<file path="src/rtl/whack_pkg.sv">
// Shared types and constants for the whack-a-mole round controller.
// Imported by the controller and its LFSR.
package whack_pkg;

  typedef enum logic [2:0] {
    IDLE,
    ARM,
    WAIT,
    GAP,
    OVER
  } state_t;

  localparam int NUM_MOLES  = 4;
  localparam int SCORE_W    = 8;
  localparam int LIVES_W    = 2;
  localparam int INTERVAL_W = 3;
  localparam int LFSR_W     = 8;

  // Right-shift Galois mask for x^8+x^6+x^5+x^4+1
  localparam logic [LFSR_W-1:0] LFSR_TAPS = 8'hB8;

  function automatic logic [NUM_MOLES-1:0] onehot(
    input logic [1:0] idx
  );
    return NUM_MOLES'(1) << idx;
  endfunction

endpackage

</file>
<file path="src/rtl/whack_lfsr.sv">
// 8-bit Galois LFSR; load reseeds, enable advances one step.
// Free-running source for the mole choice.
module whack_lfsr
  import whack_pkg::*;
#(
  parameter logic [LFSR_W-1:0] SEED = 8'hA5
) (
  input  logic              clk,
  input  logic              load,
  input  logic              enable,
  output logic [LFSR_W-1:0] value
);

  logic [LFSR_W-1:0] next;

  always_comb begin
    next = {1'b0, value[LFSR_W-1:1]};
    if (value[0]) next = next ^ LFSR_TAPS;
  end

  always_ff @(posedge clk) begin
    if (load) begin
      value <= SEED;
    end else if (enable) begin
      value <= next;
    end
  end

endmodule

</file>
<file path="src/rtl/whack_round_ctrl.sv">
// Round sequencer for the whack-a-mole game: lights a mole,
// restarts the timer, scores hits/misses, levels up the interval.
module whack_round_ctrl
  import whack_pkg::*;
#(
  parameter int unsigned      LIVES         = 3,
  parameter int unsigned      INIT_INTERVAL = 5,
  parameter int unsigned      MIN_INTERVAL  = 1,
  parameter int unsigned      LEVEL_HITS    = 4,
  parameter int unsigned      GAP_CYCLES    = 16,
  parameter logic [LFSR_W-1:0] LFSR_SEED    = 8'hA5
) (
  input  logic                  clk,
  input  logic                  rst,
  input  logic                  start,
  input  logic [NUM_MOLES-1:0]  btn,
  input  logic                  timeout,
  output logic [INTERVAL_W-1:0] interval,
  output logic                  dir,
  output logic                  timer_clr,
  output logic [NUM_MOLES-1:0]  mole,
  output logic [SCORE_W-1:0]    score,
  output logic [LIVES_W-1:0]    lives,
  output logic                  hit,
  output logic                  miss,
  output logic                  game_over
);

  localparam int GAP_W = $clog2(GAP_CYCLES + 1);
  localparam logic [GAP_W-1:0] GAP_LAST =
    GAP_W'(GAP_CYCLES - 1);
  localparam logic [3:0] LVL_LAST =
    4'(LEVEL_HITS - 1);
  localparam logic [LIVES_W-1:0] LIVES_INIT =
    LIVES_W'(LIVES);
  localparam logic [INTERVAL_W-1:0] INT_INIT =
    INTERVAL_W'(INIT_INTERVAL);
  localparam logic [INTERVAL_W-1:0] INT_MIN =
    INTERVAL_W'(MIN_INTERVAL);

  state_t                  state_q, state_d;
  logic [NUM_MOLES-1:0]    mole_q, mole_d;
  logic [SCORE_W-1:0]      score_q, score_d;
  logic [LIVES_W-1:0]      lives_q, lives_d;
  logic [INTERVAL_W-1:0]   intv_q, intv_d;
  logic [3:0]              level_q, level_d;
  logic [GAP_W-1:0]        gap_q, gap_d;
  logic                    hit_q, hit_d;
  logic                    miss_q, miss_d;
  logic                    clr_q, clr_d;
  logic                    over_q, over_d;
  logic [LFSR_W-1:0]       lfsr;
  logic                    btn_hit, btn_bad;
  logic                    unused_lfsr;

  whack_lfsr #(
    .SEED(LFSR_SEED)
  ) u_lfsr (
    .clk   (clk),
    .load  (rst),
    .enable(1'b1),
    .value (lfsr)
  );

  assign unused_lfsr = ^lfsr[LFSR_W-1:2];

  assign btn_hit = (btn == mole_q);
  assign btn_bad = (btn != '0) && !btn_hit;

  always_comb begin
    state_d  = state_q;
    mole_d   = mole_q;
    score_d  = score_q;
    lives_d  = lives_q;
    intv_d   = intv_q;
    level_d  = level_q;
    gap_d    = gap_q;
    hit_d    = 1'b0;
    miss_d   = 1'b0;
    unique case (state_q)
      IDLE, OVER: begin
        mole_d = '0;
        if (start) begin
          state_d = ARM;
          score_d = '0;
          lives_d = LIVES_INIT;
          intv_d  = INT_INIT;
          level_d = '0;
        end
      end
      ARM: begin
        mole_d  = onehot(lfsr[1:0]);
        state_d = WAIT;
      end
      WAIT: begin
        gap_d = '0;
        // Correct press outranks a same-cycle timeout
        if (btn_hit) begin
          hit_d   = 1'b1;
          mole_d  = '0;
          state_d = GAP;
          if (score_q != '1) score_d = score_q + 1'b1;
          if (level_q == LVL_LAST) begin
            level_d = '0;
            if (intv_q > INT_MIN) intv_d = intv_q - 1'b1;
          end else begin
            level_d = level_q + 1'b1;
          end
        end else if (btn_bad || timeout) begin
          miss_d  = 1'b1;
          mole_d  = '0;
          lives_d = lives_q - 1'b1;
          state_d = (lives_q == 1) ? OVER : GAP;
        end
      end
      GAP: begin
        mole_d = '0;
        if (gap_q == GAP_LAST) begin
          gap_d   = '0;
          state_d = ARM;
        end else begin
          gap_d = gap_q + 1'b1;
        end
      end
      default: begin
        mole_d  = '0;
        state_d = IDLE;
      end
    endcase
    clr_d  = (state_d == ARM);
    over_d = (state_d == OVER);
  end

  always_ff @(posedge clk) begin
    if (rst) begin
      state_q <= IDLE;
      mole_q  <= '0;
      score_q <= '0;
      lives_q <= LIVES_INIT;
      intv_q  <= INT_INIT;
      level_q <= '0;
      gap_q   <= '0;
      hit_q   <= 1'b0;
      miss_q  <= 1'b0;
      clr_q   <= 1'b0;
      over_q  <= 1'b0;
    end else begin
      state_q <= state_d;
      mole_q  <= mole_d;
      score_q <= score_d;
      lives_q <= lives_d;
      intv_q  <= intv_d;
      level_q <= level_d;
      gap_q   <= gap_d;
      hit_q   <= hit_d;
      miss_q  <= miss_d;
      clr_q   <= clr_d;
      over_q  <= over_d;
    end
  end

  assign interval  = intv_q;
  assign dir       = 1'b0;
  assign timer_clr = clr_q;
  assign mole      = mole_q;
  assign score     = score_q;
  assign lives     = lives_q;
  assign hit       = hit_q;
  assign miss      = miss_q;
  assign game_over = over_q;

endmodule

</file>
<file path="config.mk">
export PLATFORM = ihp-sg13g2
export DESIGN_NAME = whack_round_ctrl
export DESIGN_NICKNAME = d
export VERILOG_FILES = /design/src/rtl/whack_pkg.sv /design/src/rtl/whack_lfsr.sv /design/src/rtl/whack_round_ctrl.sv
export SDC_FILE = /design/constraint.sdc
export NUM_CORES = 1
export LEC_CHECK = 0
export CAP_MARGIN = 0
export CORE_MARGIN = 20
export CORE_UTILIZATION = 44
export CTS_BUF_LIST = sg13g2_buf_2
export DETAILED_ROUTE_END_ITERATION = 7
export DONT_BUFFER_PORTS = 1
export HOLD_SLACK_MARGIN = 0.1
export PLACE_DENSITY = 0.66
export SLEW_MARGIN = 15
export SYNTH_ARGS = -nofsm -noshare
export SYNTH_HDL_FRONTEND = slang
export SYNTH_HIERARCHICAL = 1
export SYNTH_SLANG_ARGS = --single-unit
</file>
<file path="constraint.sdc">
create_clock -name clk -period 3.5 [get_ports clk]
set_input_delay 0.175 -clock clk [delete_from_list [all_inputs] [get_ports clk]]
set_output_delay 0.175 -clock clk [all_outputs]
set_load 0.01 [all_outputs]
</file>
<file path="ihp-sg13g2_excerpts/config.mk">
# From ihp-sg13g2/config.mk (excerpt)
# A value set with ?= is a default, which the design's own settings replace.
export DONT_USE_CELLS += \
sg13g2_lgcp_1 \
sg13g2_sighold \
sg13g2_slgcp_1 \
sg13g2_dfrbp_2
export IO_PLACER_V ?= Metal2
export IO_PLACER_H ?= Metal3
export MIN_ROUTING_LAYER    ?= Metal2
export MAX_ROUTING_LAYER    ?= Metal5
</file>
<file path="ihp-sg13g2_excerpts/tech.lef">
# From ihp-sg13g2/lef/sg13g2_tech.lef (excerpt)
LAYER Metal1
  TYPE ROUTING ;
  DIRECTION HORIZONTAL ;
  PITCH 0.42 ;
  WIDTH 0.16 ;
END Metal1
LAYER Metal2
  TYPE ROUTING ;
  DIRECTION VERTICAL ;
  PITCH 0.48 ;
  WIDTH 0.20 ;
END Metal2
LAYER Metal3
  TYPE ROUTING ;
  DIRECTION HORIZONTAL ;
  PITCH 0.42 ;
  WIDTH 0.20 ;
END Metal3
LAYER Metal4
  TYPE ROUTING ;
  DIRECTION VERTICAL ;
  PITCH 0.48 ;
  WIDTH 0.20 ;
END Metal4
LAYER Metal5
  TYPE ROUTING ;
  DIRECTION HORIZONTAL ;
  PITCH 0.42 ;
  WIDTH 0.20 ;
END Metal5
# From ihp-sg13g2/lef/sg13g2_stdcell.lef (excerpt)
SITE CoreSite
  CLASS CORE ;
  SIZE 0.48 BY 3.78 ;
END CoreSite
</file>
<file path="ihp-sg13g2_excerpts/setRC.tcl">
# From ihp-sg13g2/setRC.tcl (excerpt)
# kohm/um and pF/um, for estimates until the routed wires are extracted.
set_layer_rc -layer Metal2 -resistance 2.53519E-03 -capacitance 1.69121E-04
set_layer_rc -layer Metal3 -resistance 1.54329E-03 -capacitance 1.82832E-04
set_layer_rc -layer Metal4 -resistance 6.31424E-04 -capacitance 1.66454E-04
set_layer_rc -layer Metal5 -resistance 6.84051E-04 -capacitance 8.57431E-05
set_wire_rc -signal -resistance 2.07259E-03 -capacitance 1.73072E-04
set_wire_rc -clock -resistance 2.48603E-03 -capacitance 1.44812E-04
</file>
<file path="ihp-sg13g2_excerpts/cells.lib">
/* An excerpt, not the whole library; the values are those that the flow read. It holds, for a
   selection of cell families, the type with the most total area after synthesis of the first run.
   It also covers part of the worst setup path after synthesis of the first run. Some of that path's
   arcs have their delay table, in full. Where several tables fit an arc's edges, the slowest sets
   its delay; tables that set no delay on this path are left out. The other tables are samples, cut
   to their first index points. Everything else is left out. */
/* ihp-sg13g2/lib/sg13g2_stdcell_typ_1p20V_25C.lib */
library (sg13g2_stdcell_typ_1p20V_25C) {
  delay_model : table_lookup;
  capacitive_load_unit (1,pf);
  leakage_power_unit : "1pW";
  time_unit : "1ns";
  voltage_unit : "1V";
  input_threshold_pct_fall : 50;
  input_threshold_pct_rise : 50;
  nom_temperature : 25;
  nom_voltage : 1.2;
  output_threshold_pct_fall : 50;
  output_threshold_pct_rise : 50;
  slew_lower_threshold_pct_fall : 20;
  slew_lower_threshold_pct_rise : 20;
  slew_upper_threshold_pct_fall : 80;
  slew_upper_threshold_pct_rise : 80;
  operating_conditions (sg13g2_stdcell_typ_1p20V_25C) {
    process : 1;
    temperature : 25;
    voltage : 1.2;
  }
  power_lut_template (POWER_7x7ds1) {
    variable_1 : input_transition_time;
    variable_2 : total_output_net_capacitance;
  }
  lu_table_template (TIMING_DELAY_7x7ds1) {
    variable_1 : input_net_transition;
    variable_2 : total_output_net_capacitance;
  }
  power_lut_template (passive_POWER_7x1ds1) {
    variable_1 : input_transition_time;
  }
  cell (sg13g2_a21oi_1) {
    area : 9.072;
    cell_leakage_power : 114.477;
    pin (Y) {
      direction : "output";
      function : "!((A1*A2)+B1)";
      internal_power () {
        related_pin : "B1";
        rise_power (POWER_7x7ds1) {
          index_1 ("0.0186, 0.0966");
          index_2 ("0.001, 0.0234, 0.039");
          values ( \
            "0.00220478, 0.00264468, 0.0026041", \
            "0.00214634, 0.00240001, 0.00244723" \
          );
        }
      }
    }
    pin (A1) {
      direction : "input";
      capacitance : 0.00301392;
      rise_capacitance : 0.00298592;
      fall_capacitance : 0.00304192;
    }
    pin (A2) {
      direction : "input";
      capacitance : 0.00304949;
      rise_capacitance : 0.00309582;
      fall_capacitance : 0.00300316;
    }
    pin (B1) {
      direction : "input";
      capacitance : 0.00287829;
      rise_capacitance : 0.0029488;
      fall_capacitance : 0.00280779;
    }
  }
  cell (sg13g2_dfrbpq_1) {
    area : 48.9888;
    cell_leakage_power : 510.516;
    pin (Q) {
      direction : "output";
      function : "IQ";
    }
    pin (CLK) {
      direction : "input";
      capacitance : 0.00276968;
      rise_capacitance : 0.00296935;
      fall_capacitance : 0.00253673;
      internal_power () {
        rise_power (passive_POWER_7x1ds1) {
          index_1 ("0.0186, 0.0966");
          values ( \
            "0.0110468, 0.0106605" \
          );
        }
      }
    }
    pin (D) {
      direction : "input";
      capacitance : 0.00141962;
      rise_capacitance : 0.00140953;
      fall_capacitance : 0.00142972;
    }
    pin (RESET_B) {
      direction : "input";
      capacitance : 0.00508666;
      rise_capacitance : 0.00509659;
      fall_capacitance : 0.00507838;
    }
    ff (IQ,IQN) {
      clear : "RESET_B'";
      clocked_on : "CLK";
      next_state : "D";
    }
  }
  cell (sg13g2_mux2_1) {
    area : 18.144;
    pin (X) {
      direction : "output";
      function : "(!S*A0)+(S*A1)";
      timing () {
        related_pin : "S";
        timing_sense : negative_unate;
        timing_type : combinational;
        when : "(A0 * !A1)";
        cell_rise (TIMING_DELAY_7x7ds1) {
          index_1 ("0.0186, 0.0966, 0.174, 0.3294, 0.6408, 1.263, 2.5074");
          index_2 ("0.001, 0.0234, 0.039, 0.0648, 0.108, 0.18, 0.3");
          values ( \
            "0.115562, 0.184804, 0.228487, 0.300162, 0.420002, 0.619189, 0.950864", \
            "0.148863, 0.218209, 0.261906, 0.333675, 0.453421, 0.652689, 0.984593", \
            "0.169573, 0.238893, 0.282511, 0.354227, 0.473924, 0.673092, 1.00505", \
            "0.198968, 0.268352, 0.312032, 0.383808, 0.503451, 0.702602, 1.03451", \
            "0.239616, 0.309238, 0.352924, 0.424786, 0.544443, 0.743686, 1.07545", \
            "0.291374, 0.361519, 0.405289, 0.477068, 0.596893, 0.796155, 1.12786", \
            "0.354329, 0.426147, 0.46997, 0.541779, 0.661602, 0.861093, 1.19323" \
          );
        }
      }
    }
    pin (A0) {
      direction : "input";
      capacitance : 0.00278055;
      rise_capacitance : 0.00282301;
      fall_capacitance : 0.00273808;
    }
    pin (A1) {
      direction : "input";
      capacitance : 0.00288461;
      rise_capacitance : 0.0029269;
      fall_capacitance : 0.00284232;
    }
    pin (S) {
      direction : "input";
      capacitance : 0.00505031;
      rise_capacitance : 0.00509659;
      fall_capacitance : 0.00500403;
    }
  }
  cell (sg13g2_nor2_1) {
    area : 7.2576;
    cell_leakage_power : 82.9235;
    pin (Y) {
      direction : "output";
      function : "!(A+B)";
    }
    pin (A) {
      direction : "input";
      capacitance : 0.00304068;
      rise_capacitance : 0.00301218;
      fall_capacitance : 0.00306918;
    }
    pin (B) {
      direction : "input";
      capacitance : 0.00291906;
      rise_capacitance : 0.00299277;
      fall_capacitance : 0.00284534;
    }
  }
  cell (sg13g2_nor4_2) {
    area : 21.7728;
    pin (Y) {
      direction : "output";
      function : "!(A+B+C+D)";
      timing () {
        related_pin : "A";
        timing_sense : negative_unate;
        timing_type : combinational;
        cell_rise (TIMING_DELAY_7x7ds1) {
          index_1 ("0.0186, 0.0966, 0.174, 0.3294, 0.6408, 1.263, 2.5074");
          index_2 ("0.001, 0.0468, 0.078, 0.1296, 0.216, 0.36, 0.6");
          values ( \
            "0.111204, 0.386114, 0.570494, 0.875226, 1.38517, 2.23498, 3.65122", \
            "0.13666, 0.41212, 0.597162, 0.9026, 1.41326, 2.26325, 3.67965", \
            "0.153314, 0.431654, 0.616906, 0.92241, 1.43355, 2.28362, 3.69974", \
            "0.175937, 0.465974, 0.651832, 0.95763, 1.47227, 2.31937, 3.73643", \
            "0.202236, 0.523651, 0.715443, 1.02435, 1.53574, 2.3867, 3.80406", \
            "0.226634, 0.61119, 0.819002, 1.14323, 1.66535, 2.51877, 3.93516", \
            "0.251214, 0.738489, 0.981652, 1.3404, 1.89618, 2.77534, 4.20275" \
          );
        }
      }
    }
    pin (A) {
      direction : "input";
      capacitance : 0.00575888;
      rise_capacitance : 0.00569235;
      fall_capacitance : 0.0058254;
    }
    pin (B) {
      direction : "input";
      capacitance : 0.00571716;
      rise_capacitance : 0.00569981;
      fall_capacitance : 0.0057345;
    }
    pin (C) {
      direction : "input";
      capacitance : 0.00567206;
      rise_capacitance : 0.00570015;
      fall_capacitance : 0.00564397;
    }
    pin (D) {
      direction : "input";
      capacitance : 0.00553397;
      rise_capacitance : 0.00571868;
      fall_capacitance : 0.00534926;
    }
  }
}
</file>
# --- Use of the excerpt's cells after synthesis of the first run ---
synth_cell_usage:
  columns: ["cell_type", "n", "area_um2"]
  rows:
  - ["dfrbpq_1", 40, 1959.6]
  - ["a21oi_1", 25, 226.8]
  - ["nor2_1", 24, 174.2]
  - ["mux2_1", 7, 127.0]
  - ["nor4_2", 1, 21.8]
  - ["other types (25)", 147, 1382.5]
  - ["all cells", 244, 3891.8]

# --- Cell delays on the worst setup path before layout of the first run ---
# No wires, ideal clock.
synth_path_start:
  kind: "flip-flop to flip-flop"
  launch_clk_at_ns: 0.0000
synth_arcs:
  columns: ["cell_type", "pins", "edge_in_out", "input_slew_ns", "fanout", "output_load_pF", "cell_delay_ns", "t_out_ns"]
  rows:
  - ["dfrbpq_1", "CLK to Q", "rise to fall", 0.0000, 3, 0.0188, 0.1889, 0.1889]
  - ["xor2_1", "A to X", "fall to fall", 0.0655, 1, 0.0058, 0.1184, 0.3073]
  - ["nor4_2", "A to Y", "fall to rise", 0.0605, 8, 0.0220, 0.2509, 0.5583]
  - ["nand3_1", "A to Y", "rise to fall", 0.2441, 5, 0.0160, 0.2183, 0.7765]
  - ["or2_1", "A to X", "fall to fall", 0.1846, 1, 0.0050, 0.1567, 0.9332]
  - ["mux2_1", "S to X", "fall to rise", 0.0367, 1, 0.0014, 0.1246, 1.0578]
synth_path_end:
  arrival_time_ns: 1.0578
  required_ns: 3.3823
  setup_slack_ns: 2.3245

==> results of run 1 <==
-- per-stage QoR --
stage	cell area, um2	power (mW)	instances	util, %	hold WS [ns]
2_1_floorplan	4197	0.6828	286	-	0.2279
3_3_place_gp	4135	0.6900	280	48.70	0.2413
3_5_place_dp	4135	0.6910	280	48.70	0.2438
4_1_cts	4249	0.8394	291	50.04	0.1051
5_1_grt	4295	0.8653	296	50.58	0.1016
6_report	4295	0.8353	296	50.58	0.1110
-- cell type report --
class / instances / area [um2]
Fill cell: 507 / 4197
Sequential cell: 40 / 1960
Multi-Input combinational cell: 179 / 1751
Tie cell: 48 / 348.4
Timing Repair Buffer: 10 / 99.79
Clock buffer: 9 / 81.65
Inverter: 10 / 54.43
-- placed cells by master (no fill, tap or decap), types with 2 or more instances in the layout --
cell type      count
a22oi_1            3
xor2_1             5
nand4_1            4
and2_1             3
a21oi_1           25
nor3_1            14
nor2_1            24
tiehi             47
nand3b_1           4
inv_1             10
nor4_1             4
nand3_1           13
dlygate4sd3_1      3
nand2_1           18
nor2b_1            7
xnor2_1            4
buf_2              9
or2_1              5
or4_1              2
o21ai_1           13
a21o_1             6
buf_1              7
nand2b_1          14
mux2_1             7
dfrbpq_1          40
-- sequential cells by signal, summed over array words and instances (netlist names) --
name          cells
score             8
u_lfsr/value      8
gap_q             5
level_q           4
mole              4
interval          3
state_q           3
lives             2
hit               1
miss              1
timer_clr         1
-- timing repair --
item,in CTS,in global routing
endpoints found under the hold margin,35,1
resized for setup,0,0
hold buffers,2,1
-- worst max-delay path, stage by stage, from the launching register on --
cell,delay (ns)
dfrbpq_1,0.24
xor2_1,0.14
nor4_2,0.30
buf_1,0.23
buf_1,0.17
nand4_1,0.14
xnor2_1,0.12
nor2_1,0.06
-- routing by layer --
layer,vias up,global-route usage [%],share of wire [%]
Metal1,922,-,-
Metal2,781,14.26,53
Metal3,20,8.788,45
Metal4,0,0,1.3
Metal5,-,0,0
-- power groups by stage --
stage	registers, mW	clock network (mW)	logic, mW
floorplan	0.637	0	0.0456
finish	0.630	0.147	0.0582
detailed placement	0.641	0	0.0500
CTS	0.630	0.154	0.0552
global placement	0.641	0	0.0494
global route	0.630	0.169	0.0657
-- worst max-delay path by stage --
stage	start	to	slack, ns
after CTS	mole[0]	level_q[3]	1.97
after global placement	mole[0]	level_q[3]	2.03
after detailed placement	mole[0]	level_q[3]	2.00
final	mole[0]	level_q[3]	1.97
after global routing	mole[0]	level_q[3]	1.84
after floorplan	mole[0]	score[3]	2.32
==> results.cfg, run 1 <==
[clock_network]
clock-root-buffer = buf_2
clk_pin_slew_ns = 0.07
cts_setup_buffers = 0
cts_sinks = 40
cts_tree = built
htreeDepth = 3
cts_buffers = 9
ctsLongestPathBuffers = 2
clock_latency_ns = 0.26

[placed_design]
gp_congestion = 0.5237
port_buffers = 0
place_ws_ns = 2.005
post-dp-hpwl_um = 4893

[worst_hold_path]
holdPathStages = 2
min_from = start
hold_class = input port to flip-flop
hold_end = state_q[0]

[floorplanning]
die_y_um = 133.8
dieArea_um2 = 17900
fp.coreArea_um2 = 8491
die_w_um = 133.8
nWellTaps = 0
num_io_pins = 30
initial_core_util_pct = 45.58
core.rowCount = 24

[setup_path]
worst-r2r-cell-count = 7
critical_path_peak_fanout = 8
cp-start-kind = flip-flop
rr_startpoint = mole[0]
r2r_setup_slack_ns = 1.97
critPathRequiredTime_ns = 3.63
cp-end-kind = flip-flop
reg2reg_to = level_q[3]
path_class = flip-flop to flip-flop
cp_data_arrival_time_ns = 1.66

[global_route]
grt_usage_pct = 5.589
grt_max_degree = 32
grt_overflow_total = 0
antenna_found_initial = 0
first_global_vias = 1732
grt_pass1_wl_um = 10810

[synth]
syn_avg_cell_area_um2 = 16.06
syn_inst = 241
synth_area_um2 = 3870
ys.warnings.count = 4

[sta]
relSlewSlack_pct = 88.30
rsz0062_at_grt = no
hold_viol_final = 0
fmax_mhz = 652.0
tightest_slew_ns = 0.2933
setup_viol = 0
drv_fanout = 0
finalCritPeriodShare_pct = 43.82
slew_violations = 0
period_needed_ns = 1.534
tns_ns = 0
skew_ns = 0.01026
setup_ws_ns = 1.966

[pwr]
netSwitchingFraction_pct = 17.15
p_int_mw = 0.6917
p_leak_nw = 272.7
power_frac_seq_pct = 75.5
clkPwrFrac_pct = 17.6
vdd_drop_max_mv = 1.900
p_sw_mw = 0.1433
power_density_nw_per_um2 = 194.5
pwr-share-comb_pct = 7.0

[finish]
finalNetCount = 306
antenna_cells = 0
layout-drive-gt1-share_pct = 3.716
syn2layout_area_growth_pct = 10.97

[detailed_routing]
dr.pass1.iters = 4
wl_metal4_um = 92
ant_nets = 0
drc = 0
via_count = 1723
drtIter0Drc = 123
routed_wl_um = 6902
vias_per_cell = 5.821
drt-wirelength-per-cell_um = 23.32
dr_wl_metal3_um = 3123
metal2_length_um = 3686

[status]
outcome = finished, final reports clean

[flow_run]
maxCapViolations = 0
Power figures use the tool's default switching activity.
==> run 2, diff against run 1 <==
==> constraint.sdc (replaced) <==
create_clock -name clk -period 1.45 [get_ports clk]
set_input_delay 0.0725 -clock clk [delete_from_list [all_inputs] [get_ports clk]]
set_output_delay 0.0725 -clock clk [all_outputs]
set_load 0.01 [all_outputs]
==> results.cfg, run 2 (synthesis gave the netlist of run 1 again) <==
[finish]
postLayoutCoreUtil_pct = 51.43
final_cell_mix = 47 x tiehi, 40 x dfrbpq_1, 25 x a21oi_1, 24 x nor2_1
finalNetCount = 317
syn2layout_area_growth_pct = 12.85
layout_commonest_cell = tiehi
fin_area_um2 = 4367
multi_input_area_um2 = 1751
ff_latch_area_um2 = 1960
layout-drive-gt1-share_pct = 3.909
layout.cells.non_filler = 307
antenna_cells = 0
fillers = 506

[detailed_routing]
vias_per_cell = 5.518
ant_nets = 0
dr.pass1.iters = 4
drt-wirelength-per-cell_um = 21.10
drtIter0Drc = 114
via_count = 1694
routed_wl_um = 6477
drc = 0

[global_route]
grt_overflow_total = 0
antenna_found_initial = 0
grt_max_degree = 34
grt_usage_pct = 5.210
top_usage_layer = Metal2
grt_use_metal4_pct = 0
first_global_vias = 1701
grt_pass1_wl_um = 10250
grt_util_metal2_pct = 12.34
metal3_usage_pct = 8.908

[setup_path]
slowest_delay_ns = 0.23
critPathRequiredTime_ns = 1.59
cp-start-kind = flip-flop
critPathTopFamily = simple AND/OR/NAND/NOR gates
endpoint = interval[2]
cp_slowest_cell = dfrbpq_1
crit_cells = 7
critPathLaunch = mole[0]
cp_data_arrival_time_ns = 1.44
cp-end-kind = flip-flop
worst-r2r-cell-count = 7
critical_path_peak_fanout = 7
rr_startpoint = mole[0]
cp_cell_sequence = xor2_1, nor4_2, buf_2, buf_1, nand2_1, nor4_1, o21ai_1
reg2reg_to = interval[2]
path_buf_inv = 2
r2r_setup_slack_ns = 0.15
path_class = flip-flop to flip-flop

[clock_network]
ctsLongestPathBuffers = 2
clock_latency_ns = 0.26
cts_buffers = 9
cts_setup_buffers = 0
cts_sinks = 40
clk_pin_slew_ns = 0.06
clock-root-buffer = buf_2
cts_tree = built
htreeDepth = 3

[sta]
drv_fanout = 0
tightest_slew_ns = 0.2652
rsz0062_at_grt = no
relSlewSlack_pct = 89.42
skew_ns = 0.009063
fmax_mhz = 768.0
period_needed_ns = 1.302
finalCritPeriodShare_pct = 89.80
tns_ns = 0
whs_ns = 0.1158
slew_violations = 0
hold_viol_final = 0
setup_viol = 0

[floorplanning]
fp.coreArea_um2 = 8491
die_w_um = 133.8
nWellTaps = 0
num_io_pins = 30
die_y_um = 133.8
initial_core_util_pct = 45.58
dieArea_um2 = 17900
core.rowCount = 24

[placed_design]
port_buffers = 0
post-dp-hpwl_um = 4764
dpl.cell_count = 291
gp_congestion = 0.5158
dpl_cell_area_um2 = 4217

[flow_run]
maxCapViolations = 0

[pwr]
vdd_drop_max_mv = 3.369
p_leak_nw = 267.4
power_density_nw_per_um2 = 461.2

[worst_hold_path]
hold_class = input port to flip-flop

[status]
outcome = finished, final reports clean
-- run 2: layout make-up --
type	instances	share of cell area, %
clock buffers	9	1.870
inverters	10	1.246
multi-input cells	179	40.09
flip-flops and latches	40	44.87
tie cells	48	7.977
repair buffers	21	3.947
-- run 2: metrics by stage --
stage | setup slack [ns] | total power [mW]
global route | 0.03443 | 2.090
floorplan | 0.2745 | 1.648
global placement | 0.1673 | 1.672
finish | 0.1479 | 2.014
detailed placement | 0.1545 | 1.672
CTS | 0.1302 | 2.032
-- run 2: worst min path at each step --
stage	cells past startpoint	to	start	slack (ns)
3_5_place_dp	1	u_lfsr/value[1]	rst	0.15
4_1_cts	4	interval[1]	start	0.10
2_1_floorplan	1	u_lfsr/value[1]	rst	0.13
6_report	4	interval[1]	start	0.12
3_3_place_gp	1	u_lfsr/value[6]	rst	0.14
5_1_grt	4	mole[1]	timeout	0.11
-- run 2: where the power goes --
part / switching, mW / internal (mW) / total (mW)
registers: 0.0243 / 1.50 / 1.52
logic: 0.0889 / 0.0535 / 0.142
clock network: 0.228 / 0.122 / 0.350
total: 0.341 / 1.67 / 2.01
-- run 2: worst reg2reg max path: cells and delay by family (launching register included) --
kind / cells / stage delay, ns
simple gates: 3 / 0.47
compound gates: 1 / 0.07
xor+xnor: 1 / 0.13
flops: 1 / 0.23
buf+inv: 2 / 0.29
-- run 2: routing by layer --
metal | wire length, um | vias up
Metal2 | 3298 | 737
Metal3 | 3097 | 15
Metal1 | - | 942
Metal5 | 0 | -
Metal4 | 81 | 0
-- run 2: repair_timing --
action,4_1_cts,5_1_grt
hold buffers,2,0
setup endpoints to repair,0,0
endpoints found under the hold margin,40,0
resized for setup,0,0
